$ cat src/rtl/uart_pkg.sv
`default_nettype none
// +--------------------------------------------------------------------+
// | uart_pkg - shared constants and serializer state type              |
// | Rev 1.0                                                            |
// +--------------------------------------------------------------------+
package uart_pkg;

  localparam int DATA_BITS            = 8;
  localparam int DEFAULT_CLKS_PER_BIT = 434;
  localparam int DEFAULT_FIFO_ADDR_W  = 4;

  typedef enum logic [1:0] {
    IDLE  = 2'd0,
    START = 2'd1,
    DATA  = 2'd2,
    STOP  = 2'd3
  } tx_state_t;

endpackage
`default_nettype wire

$ cat src/rtl/uart_byte_fifo.sv
`default_nettype none
// +--------------------------------------------------------------------+
// | uart_byte_fifo - synchronous byte FIFO, registered flags/count     |
// | Rev 1.0                                                            |
// +--------------------------------------------------------------------+
module uart_byte_fifo
  import uart_pkg::*;
#(
  parameter int ADDR_W = DEFAULT_FIFO_ADDR_W
) (
  input  logic              clock,
  input  logic              reset,
  input  logic              push,
  input  logic [7:0]        push_data,
  input  logic              pop,
  output logic [7:0]        pop_data,
  output logic              full,
  output logic              empty,
  output logic [ADDR_W:0]   count,
  output logic              overflow
);

  localparam int DEPTH = 1 << ADDR_W;
  localparam logic [ADDR_W:0] DEPTH_CNT = (ADDR_W + 1)'(DEPTH);
  localparam logic [ADDR_W:0] ONE_CNT   = (ADDR_W + 1)'(1);

  logic [7:0]        mem [DEPTH];
  logic [ADDR_W-1:0] wr_ptr;
  logic [ADDR_W-1:0] rd_ptr;
  logic              push_ok;
  logic              pop_ok;
  logic [ADDR_W:0]   count_next;

  // Fullness uses the registered flag, so a push is refused even if a pop
  // frees a slot on the same edge.
  assign push_ok  = push && !full;
  assign pop_ok   = pop && !empty;
  assign pop_data = mem[rd_ptr];

  always_comb begin
    count_next = count;
    if (push_ok && !pop_ok)
      count_next = count + ONE_CNT;
    else if (pop_ok && !push_ok)
      count_next = count - ONE_CNT;
  end

  always_ff @(posedge clock) begin
    if (push_ok)
      mem[wr_ptr] <= push_data;
  end

  always_ff @(posedge clock or posedge reset) begin
    if (reset) begin
      wr_ptr   <= '0;
      rd_ptr   <= '0;
      count    <= '0;
      full     <= 1'b0;
      empty    <= 1'b1;
      overflow <= 1'b0;
    end else begin
      if (push_ok)
        wr_ptr <= wr_ptr + 1'b1;
      if (pop_ok)
        rd_ptr <= rd_ptr + 1'b1;
      count    <= count_next;
      full     <= (count_next == DEPTH_CNT);
      empty    <= (count_next == '0);
      overflow <= overflow | (push && full);
    end
  end

endmodule
`default_nettype wire

$ cat src/rtl/uart_tx_buffered.sv
`default_nettype none
// +--------------------------------------------------------------------+
// | uart_tx_buffered - FIFO-buffered 8N1 UART transmitter              |
// | Rev 1.0                                                            |
// +--------------------------------------------------------------------+
module uart_tx_buffered
  import uart_pkg::*;
#(
  parameter int CLKS_PER_BIT = DEFAULT_CLKS_PER_BIT,
  parameter int FIFO_ADDR_W  = DEFAULT_FIFO_ADDR_W
) (
  input  logic                  clock,
  input  logic                  reset,
  input  logic                  writeFlag,
  input  logic [7:0]            dataToSend,
  output logic                  uart_tx,
  output logic                  fifoFull,
  output logic                  fifoEmpty,
  output logic [FIFO_ADDR_W:0]  fifoCount,
  output logic                  txBusy,
  output logic                  overflow
);

  localparam int BAUD_W = (CLKS_PER_BIT > 1) ? $clog2(CLKS_PER_BIT) : 1;
  localparam logic [BAUD_W-1:0] BAUD_LAST = BAUD_W'(CLKS_PER_BIT - 1);
  localparam logic [2:0]        LAST_BIT  = 3'(DATA_BITS - 1);

  tx_state_t         state;
  logic [BAUD_W-1:0] baud_cnt;
  logic [2:0]        bit_idx;
  logic [7:0]        shift;
  logic [7:0]        fifo_data;
  logic              baud_done;
  logic              pop;

  assign baud_done = (baud_cnt == BAUD_LAST);
  assign pop       = !fifoEmpty && ((state == IDLE) || ((state == STOP) && baud_done));

  uart_byte_fifo #(
    .ADDR_W (FIFO_ADDR_W)
  ) u_fifo (
    .clock     (clock),
    .reset     (reset),
    .push      (writeFlag),
    .push_data (dataToSend),
    .pop       (pop),
    .pop_data  (fifo_data),
    .full      (fifoFull),
    .empty     (fifoEmpty),
    .count     (fifoCount),
    .overflow  (overflow)
  );

  // uart_tx follows the state one cycle late, so txBusy is likewise held
  // until the last stop-bit cycle has actually left the pin.
  always_ff @(posedge clock or posedge reset) begin
    if (reset) begin
      state    <= IDLE;
      baud_cnt <= '0;
      bit_idx  <= '0;
      shift    <= '0;
      uart_tx  <= 1'b1;
      txBusy   <= 1'b0;
    end else begin
      case (state)
        IDLE: begin
          uart_tx  <= 1'b1;
          txBusy   <= pop;
          baud_cnt <= '0;
          if (pop) begin
            shift <= fifo_data;
            state <= START;
          end
        end
        START: begin
          uart_tx <= 1'b0;
          txBusy  <= 1'b1;
          if (baud_done) begin
            baud_cnt <= '0;
            bit_idx  <= '0;
            state    <= DATA;
          end else begin
            baud_cnt <= baud_cnt + 1'b1;
          end
        end
        DATA: begin
          uart_tx <= shift[0];
          txBusy  <= 1'b1;
          if (baud_done) begin
            baud_cnt <= '0;
            shift    <= {1'b0, shift[7:1]};
            if (bit_idx == LAST_BIT)
              state <= STOP;
            else
              bit_idx <= bit_idx + 1'b1;
          end else begin
            baud_cnt <= baud_cnt + 1'b1;
          end
        end
        STOP: begin
          uart_tx <= 1'b1;
          txBusy  <= 1'b1;
          if (baud_done) begin
            baud_cnt <= '0;
            if (pop) begin
              shift <= fifo_data;
              state <= START;
            end else begin
              state <= IDLE;
            end
          end else begin
            baud_cnt <= baud_cnt + 1'b1;
          end
        end
        default: state <= IDLE;
      endcase
    end
  end

endmodule
`default_nettype wire

$ cat config.mk
export PLATFORM = ihp-sg13g2
export DESIGN_NAME = uart_tx_buffered
export DESIGN_NICKNAME = d
export VERILOG_FILES = /design/src/rtl/uart_pkg.sv /design/src/rtl/uart_byte_fifo.sv /design/src/rtl/uart_tx_buffered.sv
export SDC_FILE = /design/constraint.sdc
export NUM_CORES = 1
export LEC_CHECK = 0
export BUFFER_PORTS_ARGS = -buffer_cell sg13g2_buf_2
export CAP_MARGIN = 20
export CELL_PAD_IN_SITES_DETAIL_PLACEMENT = 1
export CELL_PAD_IN_SITES_GLOBAL_PLACEMENT = 1
export CORE_AREA = 24 24 246 249
export DETAILED_ROUTE_END_ITERATION = 16
export DIE_AREA = 0 0 270 273
export PLACE_DENSITY = 0.53
export SLEW_MARGIN = 20
export SYNTH_ARGS = -nofsm -noshare
export SYNTH_HDL_FRONTEND = slang
export SYNTH_SLANG_ARGS = --single-unit
$ cat constraint.sdc
create_clock -name clock -period 1.3 [get_ports clock]
set_clock_uncertainty 0.2 [all_clocks]
set_input_delay 0.065 -clock clock [delete_from_list [all_inputs] [get_ports clock]]
set_output_delay 0.065 -clock clock [all_outputs]
set_load 0.005 [all_outputs]
==> Yosys cells after proc, flatten, opt, wreduce, memory -nomap -nowiden <==
Memories as Yosys holds them, arrays and structs flattened.
Cells that the tools add are included.
{ "classes": {"n_addsub": 6, "n_eq_ne": 12, "mux": 23, "bitwise_logic": 1, "n_reduce_logical": 21} }
{ "op_table": {"columns": ["op", "count"], "rows": [
  ["8-bit 2-to-1 mux", 3],
  ["8-bit case mux with 3 select lines", 1],
  ["9-bit case mux with 2 select lines", 1],
  ["2-bit inequality test (second input constant)", 6],
  ["2-bit 2-to-1 mux", 5],
  ["5-bit 2-to-1 mux", 2],
  ["9-bit by 1-bit adder with 9-bit output (second input constant)", 1],
  ["9-bit == test (second input constant)", 1],
  ["3-bit 2-to-1 mux", 3],
  ["9-bit 2-to-1 mux", 1],
  ["4-bit by 1-bit adder with 4-bit output (second input constant)", 2],
  ["2-bit case mux with 4 select lines", 1],
  ["1-bit logical AND", 7],
  ["3-bit case mux with 2 select lines", 1],
  ["5-bit by 1-bit adder with 5-bit output (second input constant)", 1],
  ["5-bit == test (second input constant)", 1],
  ["5-bit logical NOT", 1],
  ["5-bit AND reduction", 1],
  ["5-bit by 1-bit subtractor with 5-bit output (second input constant)", 1],
  ["2-bit == test (second input constant)", 2],
  ["1-bit logical NOT", 4],
  ["4-bit AND reduction", 1],
  ["3-bit by 1-bit adder with 3-bit output (second input constant)", 1],
  ["3-bit == test (second input constant)", 1],
  ["other kinds (12)", 14]
]} }
{ "word_totals": {"ff_bits": 40, "mem_bits_rw": 128, "in_bits": 11, "out_inout_bits": 10, "elab_cells": 76, "memories": 1} }
{ "memory_table": {"columns": ["memory", "words", "word_bits", "read_ports", "rd_ports_with_merged_regs", "wr", "line_no", "source"], "rows": [
  ["u_fifo.mem", 16, 8, 1, 0, 1, "uart_byte_fifo.sv:27", "logic [7:0] mem [DEPTH];"]
]} }

==> Logic depth before layout (Yosys ltp) <==
Gate-level depths: netlist of the first run.
{ "depth": {"ltp_word": 9, "ltp_mapped": 7, "depth_no_buf": 5} }

==> Hierarchy <==
Synthesis of the first run repeated with hierarchy kept, for this count alone.
{ "hier_totals": {"cells_unflattened": 647, "hier_area_um2": 14738.1} }
{ "modules_own_cells": {"columns": ["mod", "instances", "cells_each", "area_each_um2", "seq_area_each_um2"], "rows": [
  ["uart_byte_fifo", 1, 486, 12306.8, 7054.4],
  ["uart_tx_buffered", 1, 161, 2431.3, 1175.7]
]} }

==> Worst setup path before layout of the first run <==
No wires, ideal clock.
{ "synth_timing": {"path_kind": "flip-flop to flip-flop", "start": "reg baud_cnt[1]", "end": "reg u_fifo.empty", "setup_time_ns": 0.119, "arrival_ns": 0.998, "required_time_ns": 0.981, "path_slack_ns": -0.017, "stages_incl_launch_ff": 8, "n_path_buf": 2, "synth_period_minus_slack_ns": 1.317, "cell_sequence": "dfrbpq_1 -> nand2b_2 -> nor4_2 -> buf_8 -> a21o_2 -> buf_8 -> mux2_2 -> a21o_1"} }
{ "synth_via": {"elab_chain_cells": 9, "word_cells_on_any_way": 11, "classes_between": "eq/ne: 1; mux: 2; reduce/logical: 8"} }
{ "synth_lines": {"columns": ["item", "line_no", "source"], "rows": [
  ["start, declared", "uart_tx_buffered.sv:29", "logic [BAUD_W-1:0] baud_cnt;"],
  ["start signal, assigned", "uart_tx_buffered.sv:83", "baud_cnt <= baud_cnt + 1'b1;"],
  ["start signal, assigned", "uart_tx_buffered.sv:97", "baud_cnt <= baud_cnt + 1'b1;"],
  ["start signal, assigned", "uart_tx_buffered.sv:112", "baud_cnt <= baud_cnt + 1'b1;"],
  ["9-bit == test (*)", "uart_tx_buffered.sv:36", "assign baud_done = (baud_cnt == BAUD_LAST);"],
  ["1-bit logical AND (*)", "uart_tx_buffered.sv:37", "assign pop = !fifoEmpty && ((state == IDLE) || ((state == STOP) && baud_done));"],
  ["1-bit logical OR (*)", "uart_tx_buffered.sv:37", null],
  ["1-bit logical AND (*)", "uart_tx_buffered.sv:37", null],
  ["1-bit logical AND (*)", "uart_byte_fifo.sv:37", "assign pop_ok = pop && !empty;"],
  ["1-bit logical AND / 1-bit logical NOT (equally long branches)", "uart_byte_fifo.sv:44, uart_byte_fifo.sv:42", null],
  ["5-bit 2-to-1 mux / 1-bit logical AND (equally long branches)", "uart_byte_fifo.sv:44, uart_byte_fifo.sv:42", null],
  ["5-bit 2-to-1 mux (*)", "uart_byte_fifo.sv:42", "if (push_ok && !pop_ok)"],
  ["5-bit logical NOT (*)", "uart_byte_fifo.sv:68", "empty <= (count_next == '0);"],
  ["end signal, assigned", "uart_byte_fifo.sv:68", null],
  ["end, declared", "uart_byte_fifo.sv:18", "output logic empty,"]
]} }
Mark *: on every way between the ends. The rest lies on a longest branch, timed or not.
A chain may end at the register's enable or synchronous reset.

==> Worst setup path in the final report of the first run <==
{ "layout_timing": {"start": "in writeFlag", "end": "mem u_fifo.mem[11][7]"} }
{ "layout_via": {"elab_chain_cells": 3} }
{ "layout_lines": {"columns": ["item", "line_no", "source"], "rows": [
  ["start, declared", "uart_tx_buffered.sv:14", "input logic writeFlag,"],
  ["1-bit logical AND", "uart_byte_fifo.sv:36", "assign push_ok = push && !full;"],
  ["1-bit 2-to-1 mux", "uart_byte_fifo.sv:49", "if (push_ok)"],
  ["1-bit 2-to-1 mux (implied by the code)", "uart_byte_fifo.sv:50", "mem[wr_ptr] <= push_data;"],
  ["end, declared", "uart_byte_fifo.sv:27", null]
]} }
No other way between the ends.

==> qor.txt, run 1 <==
status: complete, but fails checks
violated checks: fanout limit, setup timing
Compound-Gate Fraction of Synth Area: 4.29%
flops & latches, synth: 168
Setup violations, final: 139
post-route insts no fill: 871
library cells used by synthesis: 36
Clock Latency Late Sink: 370 ps
main combinational cell family by area after synthesis: multiplexers
core area: 48600 um^2
I/O Buffers: 20
Min Hold Slack: 80.5 ps
Startpoint Class: input port
Num Clock Sinks: 168
combinational share of power: 16.2%
post-route setup slack: -93.2 ps
clock transition at the registers of the reported paths: 30 ps
fin nets: 876
routed length per instance: 32.0 um
Final Util: 38.1%
Routed Antenna Nets: 0
DP Cell Count: 782
die area: 73700 um^2
total grt overflow: 0
Syn Area/Cell: 25.3 um^2
via count: 5119
IO Count: 21
RSZ-0062 raised after global routing: true
Simple-Gate Fraction of Synth Area: 5.94%
clock share of power: 28.4%
DRC: 0
r2r setup slk: -90 ps
number of global-route vias before repair: 5876
xor and xnor area share after synthesis: 1.99%
placer congestion estimate: 0.480
CP Max Fanout: 8
Worst-Margin Slew: 265 ps
Die Span X: 270 um
share of layout cells above drive strength 1: 19.9%
Worst Path Required: 1350 ps
sw frac: 18.8%
maximum vdd ir drop: 0.00731 V
Hold Violations, Final: 0
Starting Density: 30.0%
Netlist Area Pre-Place: 14600 um^2
Pwr Density: 1020 nW/um^2
tap cell count: 0
P_sw: 3.57 mW
min-delay worst type: in2reg
Final Max Slew Viols: 0
first-pass GRT wire length: 43300 um
drt pass-1 iters: 4
die height: 273 um
most frequent cells in the layout: 165 x dfrbpq_1, 137 x mux2_1, 128 x tiehi
Leak Pwr: 1960 nW
Area growth syn-to-layout: 27.1%
max_cap viols: 0
largest net degree at the start of global routing: 17
pins over their fanout limit: 1
Std-Cell Rows: 58
CTS tree: done
H-tree depth: 5
clock root buffer: buf_8
diode count: 0
cell-internal power: 15.4 mW
Vias/cell: 5.88
Tmin final: 1390 ps
DRT Wirelength: 27900 um
cts bufs inserted: 49
CP arrival: 1440 ps
post-DP HPWL: 20500 um
sequential share of the synthesized area: 56.4%
crit end category: flip-flop
fmax: 718 MHz
Final period util: 107%
CP Class: in2reg
Tot GR Track Use: 5.14%
Iteration-0 DRC Markers: 159
worst relative slew slack: 89.4%
initial antenna violation count: 0
Synth Instances: 576
Sequential Power Share: 55.4%
proportion of synthesized area in mux cells: 25.5%
Primary FF master, synth: dfrbpq_1
CTS max path bufs: 3
synthesis warning total: 1
commonest non-fill, non-tap cell in the layout: dfrbpq_1
[path summary, 6_finish.rpt]
check / cells after the start / start / endpoint
max: 10 / writeFlag / u_fifo.mem[11][7]$_DFFE_PP_
min: 3 / dataToSend[3] / u_fifo.mem[8][3]$_DFFE_PP_
max reg2reg: 6 / u_fifo.rd_ptr[0]$_DFFE_PP0P_ / shift[6]$_DFFE_PP0P_
min reg2reg: 1 / u_fifo.overflow$_DFF_PP0_ / u_fifo.overflow$_DFF_PP0_
max in group asynchronous: 5 / reset / baud_cnt[7]$_DFF_PP0_
min in group asynchronous: 3 / reset / bit_idx[2]$_DFFE_PP0P_
[sequential cells by signal, summed over array words and instances (netlist names)]
signal and count:
baud_cnt 9, bit_idx 3, shift 8, state 2, txBusy 1, u_fifo.count 5, u_fifo.empty 1, u_fifo.full 1
u_fifo.mem 128, u_fifo.overflow 1, u_fifo.rd_ptr 4, u_fifo.wr_ptr 4, uart_tx 1
[critical path, cell delays in order]
cell and delay, ps:
buf_2 50, dlygate4sd3_1 380, nor2b_2 190, buf_2 120, nand3_1 90, buf_4 120
buf_1 80, nor2_2 60, buf_8 110, mux2_1 170
[power by group through the flow]
stage | registers (mW) | clock network, mW | logic, mW
floorplan | 10.3 | 0 | 2.24
global placement | 10.5 | 0 | 2.81
detailed placement | 10.6 | 0 | 2.90
CTS | 10.5 | 5.49 | 3.11
global route | 10.7 | 5.72 | 3.39
finish | 10.5 | 5.38 | 3.08
[synthesized netlist by cell type (4+ instances only)]
cell,n,area share (%)
buf_8,14,2.3
nand2b_1,6,0.37
a21oi_1,12,0.75
and2_1,4,0.25
mux2_1,137,17
nor2b_1,5,0.31
a22oi_1,18,1.3
mux4_1,32,8.4
a221oi_1,4,0.40
buf_1,18,0.90
nand4_1,4,0.30
dfrbpq_1,168,56
nor3_1,5,0.31
xnor2_1,17,1.7
o21ai_1,12,0.75
buf_4,15,1.5
nand2_1,9,0.45
nor2_1,26,1.3
nand3_1,10,0.62
inv_1,11,0.41
buf_2,11,0.68
a21o_1,11,0.96
[layout make-up]
class / instances / area, um^2
clock buffer: 49 / 1500
clock inverter: 8 / 43.5
fill: 3149 / 30100
inverter: 11 / 61.7
multi-input combinational: 338 / 5620
sequential: 168 / 8240
tie: 128 / 929
timing repair buffer: 169 / 2140
[logic make-up (layout without fill, tap and decap cells)]
family / Yosys count / after routing
simple gates: 90 / 90
compound gates: 58 / 58
other cells: 1 / 128
xor+xnor: 20 / 20
flops: 168 / 168
mux: 170 / 170
buf+inv: 69 / 237
[through the flow]
| step | setup WS, ps | power (mW) | setup TNS, ps | instance area (um^2) |
|---|---|---|---|---|
| floorplan | -17.0 | 12.5 | -17.0 | 15500 |
| detailed placement | -168 | 13.5 | -10070 | 16300 |
| finish | -93.2 | 19.0 | -6350 | 18500 |
| global route | -187 | 19.8 | -17440 | 18500 |
| CTS | -113 | 19.1 | -6210 | 18400 |
| global placement | -161 | 13.3 | -7130 | 16300 |
[timing repair]
item / in CTS / in global routing
cloned: 0 / 0
setup buffers: 16 / 9
gates resized for setup: 52 / 10
pin swaps: 20 / 9
endpoints found under the setup margin: 145 / 159
endpoints found under the hold margin: 144 / 0
hold buffers: 10 / 0
[metal layers]
| metal | share of wire [%] | vias up | wire [um] | GRT usage [%] |
|---|---|---|---|---|
| Metal2 | 56 | 2396 | 15600 | 12.9 |
| Metal5 | 0 | - | 0 | 0 |
| Metal3 | 43 | 21 | 12000 | 8.14 |
| Metal4 | 0.94 | 0 | 262 | 0 |
| Metal1 | - | 2702 | - | - |
Note: power is estimated with default switching activity, not from simulation.
==> run 2: changes to the inputs <==
--- a/config.mk
+++ b/config.mk
@@ -12,6 +12,7 @@
 export CORE_AREA = 24 24 246 249
 export DETAILED_ROUTE_END_ITERATION = 16
 export DIE_AREA = 0 0 270 273
+export MAX_ROUTING_LAYER = Metal4
 export PLACE_DENSITY = 0.53
 export SLEW_MARGIN = 20
 export SYNTH_ARGS = -nofsm -noshare
==> run 2 against run 1 <==
Net effect: the flow still finishes with violations (fanout limit, setup timing); cell area unchanged; flip-flop and latch count unchanged; worst setup slack got worse by 2.8 ps; count of clock-buffer cells in the layout unchanged; non-clock buffer count unchanged.
==> qor.txt, run 2 (synthesized netlist as in run 1, its figures left out) <==
I/O Buffers: 20 (unchanged)
Std-Cell Rows: 58 (unchanged)
total grt overflow: 0 (unchanged)
initial antenna violation count: 0 (unchanged)
H-tree depth: 5 (unchanged)
Final Max Slew Viols: 0 (unchanged)
diode count: 0 (unchanged)
CTS max path bufs: 3 (unchanged)
Worst-Margin Slew: 263 ps (-1.78 ps)
Worst Path Required: 1360 ps (about the same)
clock transition at the registers of the reported paths: 30 ps (about the same)
Tot GR Track Use: 7.14% (+2.0 points)
die area: 73700 um^2 (unchanged)
Hold Violations, Final: 0 (unchanged)
CP Max Fanout: 7 (-1)
Die Span X: 270 um (unchanged)
worst slack at placement: -168 ps (unchanged)
max reg flops: 128 (unchanged)
CP max-delay cell: mux4_1
RSZ-0062 raised after global routing: true
Vias/cell: 5.89 (+0.27%)
drt pass-1 iters: 4 (unchanged)
DRT Wirelength: 27900 um (about the same)
Setup violations, final: 141 (+1.4%)
Clock Latency Late Sink: 370 ps (about the same)
pins over their fanout limit: 1 (unchanged)
cts bufs inserted: 49 (unchanged)
core area: 48600 um^2 (unchanged)
fin nets: 876 (unchanged)
status: complete, but fails checks
Iteration-0 DRC Markers: 194 (+22%)
clock root buffer: buf_8
die height: 273 um (unchanged)
Tmin final: 1400 ps (+2.79 ps)
tap cell count: 0 (unchanged)
Metal4 routed WL: 283 um (+8.0%)
most frequent cells in the layout: 165 x dfrbpq_1, 137 x mux2_1, 128 x tiehi
Pwr Density: 1020 nW/um^2 (about the same)
share of layout cells above drive strength 1: 19.9% (unchanged)
top flop regs: u_fifo.mem x128, baud_cnt x9, shift x8
Leak Pwr: 1960 nW (unchanged)
placer congestion estimate: 0.590 (+23%)
Startpoint Class: flip-flop
min-delay worst type: in2reg
routed length per instance: 32.0 um (about the same)
Routed Antenna Nets: 0 (unchanged)
Metal3 wire len: 12100 um (+0.31%)
Largest Register: u_fifo.mem
critical path, cell by cell: buf_2 > mux4_1 > a22oi_1 > a21o_1 > o21ai_1 > mux2_1
crit end category: flip-flop
CTS tree: done
Pwr Total: 19.0 mW (about the same)
Top delay family on crit path: multiplexers
Starting Density: 30.0% (unchanged)
Area growth syn-to-layout: 27.1% (unchanged)
post-route setup slack: -96.0 ps (-2.79 ps)
IO Count: 21 (unchanged)
Num Clock Sinks: 168 (unchanged)
largest net degree at the start of global routing: 17 (unchanged)
maximum vdd ir drop: 0.00733 V (+0.37%)
post-DP HPWL: 20500 um (unchanged)
WL Metal2: 15500 um (-0.31%)
worst relative slew slack: 89.5% (about the same)
Critical path buffers and inverters: 1 (-5)
r2r setup slk: -100 ps (about the same)
max_cap viols: 0 (unchanged)
via count: 5133 (+0.27%)
CP arrival: 1450 ps (about the same)
commonest non-fill, non-tap cell in the layout: dfrbpq_1
CP Class: reg2reg
CP max stage delay: 280 ps (-100 ps)
violated checks: fanout limit, setup timing
DRC: 0 (unchanged)
number of global-route vias before repair: 5898 (+0.37%)
Final period util: 107% (+0.21 points)
first-pass GRT wire length: 43500 um (+0.45%)
fmax: 716 MHz (-0.20%)
-- run 2: cell counts in the layout (fill, tap and decap cells not counted) --
No cell type changed its count.
-- run 2: worst paths after layout --
check                                             start                         end  cells after the start
hold reg to reg               u_fifo.overflow$_DFF_PP0_   u_fifo.overflow$_DFF_PP0_                      1
min in group asynchronous                         reset      bit_idx[2]$_DFFE_PP0P_                      3
setup reg to reg           u_fifo.rd_ptr[0]$_DFFE_PP0P_        shift[6]$_DFFE_PP0P_                      6
max in group asynchronous                         reset       baud_cnt[7]$_DFF_PP0_                      5
hold / removal                            dataToSend[3]  u_fifo.mem[8][3]$_DFFE_PP_                      3
setup / recovery           u_fifo.rd_ptr[0]$_DFFE_PP0P_        shift[6]$_DFFE_PP0P_                      6
-- run 2: cell type report --
cell class	count	area, um^2
sequential	168	8240
inverter	11	61.7
fill	3149	30100
tie	128	929
multi-input combinational	338	5620
clock inverter	8	43.5
clock buffer	49	1500
timing repair buffer	169	2140
-- run 2: what timing repair did --
action                     CTS  global route
setup buffers               16             9
gates cloned                 0             0
pin swaps                   20             9
setup endpoints to repair  145           159
gates resized for setup     52            10
hold buffers                10             0
hold endpoints to repair   144             0
-- run 2: tightest hold or removal path: cells and delay by family --
family | cells | cell delay, ps
multiplexers | 1 | 90
buffers and inverters | 2 | 440
-- run 2: where the power goes --
group          internal, mW  switching [mW]
Combinational          1.96            1.12
Sequential             9.76           0.737
Clock                  3.67            1.72
Total                  15.4            3.58
-- run 2: stage by stage --
step	instances	util [%]	hold WS (ps)	cell area, um^2	TNS, ps
3_3_place_gp	782	33.5	69.0	16300	-7130
3_5_place_dp	782	33.5	78.4	16300	-10070
5_1_grt	871	38.1	71.8	18500	-17470
2_1_floorplan	703	-	-10.7	15500	-17.0
6_report	871	38.1	81.3	18500	-6800
4_1_cts	865	37.9	52.5	18400	-6210
-- run 2: per-layer routing --
metal   part of all wire, %  GRT usage [%]
Metal3                   43           8.11
Metal2                   56           13.0
Metal4                  1.0              0
Metal5                    0              -
==> run 3: changes to the inputs <==
--- a/config.mk
+++ b/config.mk
@@ -7,13 +7,11 @@
 export LEC_CHECK = 0
 export BUFFER_PORTS_ARGS = -buffer_cell sg13g2_buf_2
 export CAP_MARGIN = 20
-export CELL_PAD_IN_SITES_DETAIL_PLACEMENT = 1
-export CELL_PAD_IN_SITES_GLOBAL_PLACEMENT = 1
 export CORE_AREA = 24 24 246 249
 export DETAILED_ROUTE_END_ITERATION = 16
 export DIE_AREA = 0 0 270 273
 export MAX_ROUTING_LAYER = Metal4
-export PLACE_DENSITY = 0.53
+export PLACE_DENSITY = 0.48
 export SLEW_MARGIN = 20
 export SYNTH_ARGS = -nofsm -noshare
 export SYNTH_HDL_FRONTEND = slang
==> run 3 against run 2 <==
Net effect: worst hold slack improved by 2.3 ps; flip-flop and latch count is the same; largest power group unchanged; largest cell class unchanged; non-clock buffer count increased by 5; the run still ends with fanout limit, setup timing unresolved.
==> qor.txt, run 3 (synthesized netlist as in run 1, its figures left out) <==
worst r2r src: u_fifo.rd_ptr[0]$_DFFE_PP0P_
Setup TNS: -2510 ps (+4290 ps)
Worst Setup SP: u_fifo.rd_ptr[0]$_DFFE_PP0P_
post-route setup slack: -142 ps (-45.9 ps)
sw frac: 18.6% (-0.29 points)
Final Max Slew Viols: 0 (unchanged)
initial antenna violation count: 0 (unchanged)
Worst Setup EP: shift[1]$_DFFE_PP0P_
commonest non-fill, non-tap cell in the layout: dfrbpq_1
die height: 273 um (unchanged)
total grt overflow: 0 (unchanged)
die area: 73700 um^2 (unchanged)
I/O Buffers: 20 (unchanged)
CP max stage delay: 220 ps (-60 ps)
share of layout cells above drive strength 1: 20.5% (+0.69 points)
routed length per instance: 30.6 um (-4.6%)
status: complete, but fails checks
diode count: 0 (unchanged)
Hold Violations, Final: 0 (unchanged)
fin nets: 881 (+0.57%)
cts bufs inserted: 49 (unchanged)
via count: 5084 (-0.95%)
Metal4 routed WL: 231 um (-18%)
Tot GR Track Use: 6.84% (-0.30 points)
Std-Cell Rows: 58 (unchanged)
CP Class: reg2reg
Worst Path Required: 1350 ps (about the same)
filler instances: 2944 (-6.5%)
top flop regs: u_fifo.mem x128, baud_cnt x9, shift x8
maximum vdd ir drop: 0.0125 V (+71%)
Setup violations, final: 71 (-50%)
DRT Wirelength: 26800 um (-4.0%)
Final period util: 111% (+3.5 points)
pins over their fanout limit: 1 (unchanged)
Area growth syn-to-layout: 27.7%
CP max-delay cell: dfrbpq_2
post-DP HPWL: 19800 um (-3.4%)
CP arrival: 1500 ps (+50 ps)
max_cap viols: 0 (unchanged)
Routed Antenna Nets: 0 (unchanged)
Iteration-0 DRC Markers: 189 (-2.6%)
Vias/cell: 5.80 (-1.5%)
clock share of power: 28.5% (about the same)
Metal3 wire len: 12200 um (+0.68%)
cell-internal power: 15.3 mW (-0.37%)
placer congestion estimate: 0.591 (+0.14%)
Max Used Layer: Metal4
clock transition at the registers of the reported paths: 30 ps (about the same)
CTS max path bufs: 3 (unchanged)
core area: 48600 um^2 (unchanged)
IO Count: 21 (unchanged)
RSZ-0062 raised after global routing: true
r2r setup slk: -140 ps (-50 ps)
critical path, cell by cell: buf_8 > buf_16 > mux4_1 > a22oi_1 > a21oi_1 > a21o_1 > mux2_1
Sequential Power Share: 56.0% (+0.7 points)
CTS tree: done
Startpoint Class: flip-flop
worst relative slew slack: 88.6% (-0.89 points)
Pwr Density: 1010 nW/um^2 (-1.2%)
Min Hold Slack: 83.6 ps (+2.32 ps)
first-pass GRT wire length: 41500 um (-4.5%)
HP Start: u_fifo.overflow$_DFF_PP0_
violated checks: fanout limit, setup timing
Tmin final: 1440 ps (+45.9 ps)
P_sw: 3.50 mW (-2.2%)
Pwr Total: 18.8 mW (-0.72%)
Starting Density: 30.0% (unchanged)
Leak Pwr: 2010 nW (+2.8%)
Die Span X: 270 um (unchanged)
CP Max Fanout: 5 (-2)
Num Clock Sinks: 168 (unchanged)
DRC: 0 (unchanged)
most frequent cells in the layout: 165 x dfrbpq_1, 137 x mux2_1, 128 x tiehi
Largest Register: u_fifo.mem
fmax: 694 MHz (-3.2%)
tap cell count: 0 (unchanged)
Worst-Margin Slew: 285 ps (+22.4 ps)
clock root buffer: buf_8
number of global-route vias before repair: 5744 (-2.6%)
Clock Latency Late Sink: 370 ps (about the same)
H-tree depth: 5 (unchanged)
largest net degree at the start of global routing: 17 (unchanged)
max reg flops: 128 (unchanged)
min-delay worst type: reg2reg
drt pass-1 iters: 6 (+2)
R2R cell count: 7 (+1)
reg-to-reg endpoint: shift[1]$_DFFE_PP0P_
crit end category: flip-flop
combinational share of power: 15.5% (-0.8 points)
WL Metal2: 14400 um (-7.4%)
==> run 3: changes by cell type in the layout (fill, tap and decap cells not counted), moves of 3 or more <==
cell    before  now
buf_16      19   22
buf_2       37   45
buf_8       70   65
buf_1       77   73
buf_4        5    8
==> run 3: layer usage <==
metal | vias to the layer above | global-route usage (%)
Metal1 | 2720 | -
Metal4 | 0 | 0.0946
Metal2 | 2325 | 11.8
Metal5 | - | -
Metal3 | 39 | 8.23
==> run 3: final cells by class <==
class	instances	area [um^2]	area share (%)
tie cells	128	929	4.99
clock inverters	8	43.5	0.234
clock buffers	49	1500	8.08
multi-input cells	338	5610	30.1
repair buffers	174	2240	12.0
inverters	11	61.7	0.331
flip-flops and latches	168	8240	44.2
==> run 3: per-stage QoR <==
stage | worst slack (ps) | area [um^2] | utilization (%) | instances
6_report | -142 | 18600 | 38.3 | 876
5_1_grt | -186 | 18600 | 38.3 | 876
4_1_cts | -134 | 18400 | 37.8 | 869
3_5_place_dp | -168 | 16300 | 33.6 | 793
3_3_place_gp | -155 | 16300 | 33.6 | 793
2_1_floorplan | -17.0 | 15500 | - | 703
==> run 3: timing repair <==
action	4_1_cts	5_1_grt
hold endpoints to repair	143	0
hold buffers	10	0
setup buffers	9	7
setup endpoints to repair	86	141
gates resized for setup	38	31
pin swaps	19	19
==> run 3: critical path: cells and delay by family, from the launching register on <==
family                 cells  cell delay [ps]
AO/OA/AOI/OAI              3              400
multiplexers               2              330
flip-flops                 1              220
buffers and inverters      2              180
==> run 3: how the worst min path moves through the flow <==
stage / to / slack, ps / cells past startpoint
floorplan: u_fifo.overflow$_DFF_PP0_ / -10 / 1
global placement: u_fifo.overflow$_DFF_PP0_ / 70 / 2
detailed placement: u_fifo.overflow$_DFF_PP0_ / 70 / 2
CTS: u_fifo.overflow$_DFF_PP0_ / 60 / 3
global route: u_fifo.overflow$_DFF_PP0_ / 70 / 3
finish: u_fifo.overflow$_DFF_PP0_ / 80 / 1
==> run 3: power by group through the flow <==
stage | Sequential [mW] | Combinational (mW) | Clock, mW
floorplan | 10.3 | 2.24 | 0
global placement | 10.6 | 2.72 | 0
detailed placement | 10.6 | 2.77 | 0
CTS | 10.6 | 2.88 | 5.44
global route | 10.7 | 3.21 | 5.67
finish | 10.5 | 2.92 | 5.37
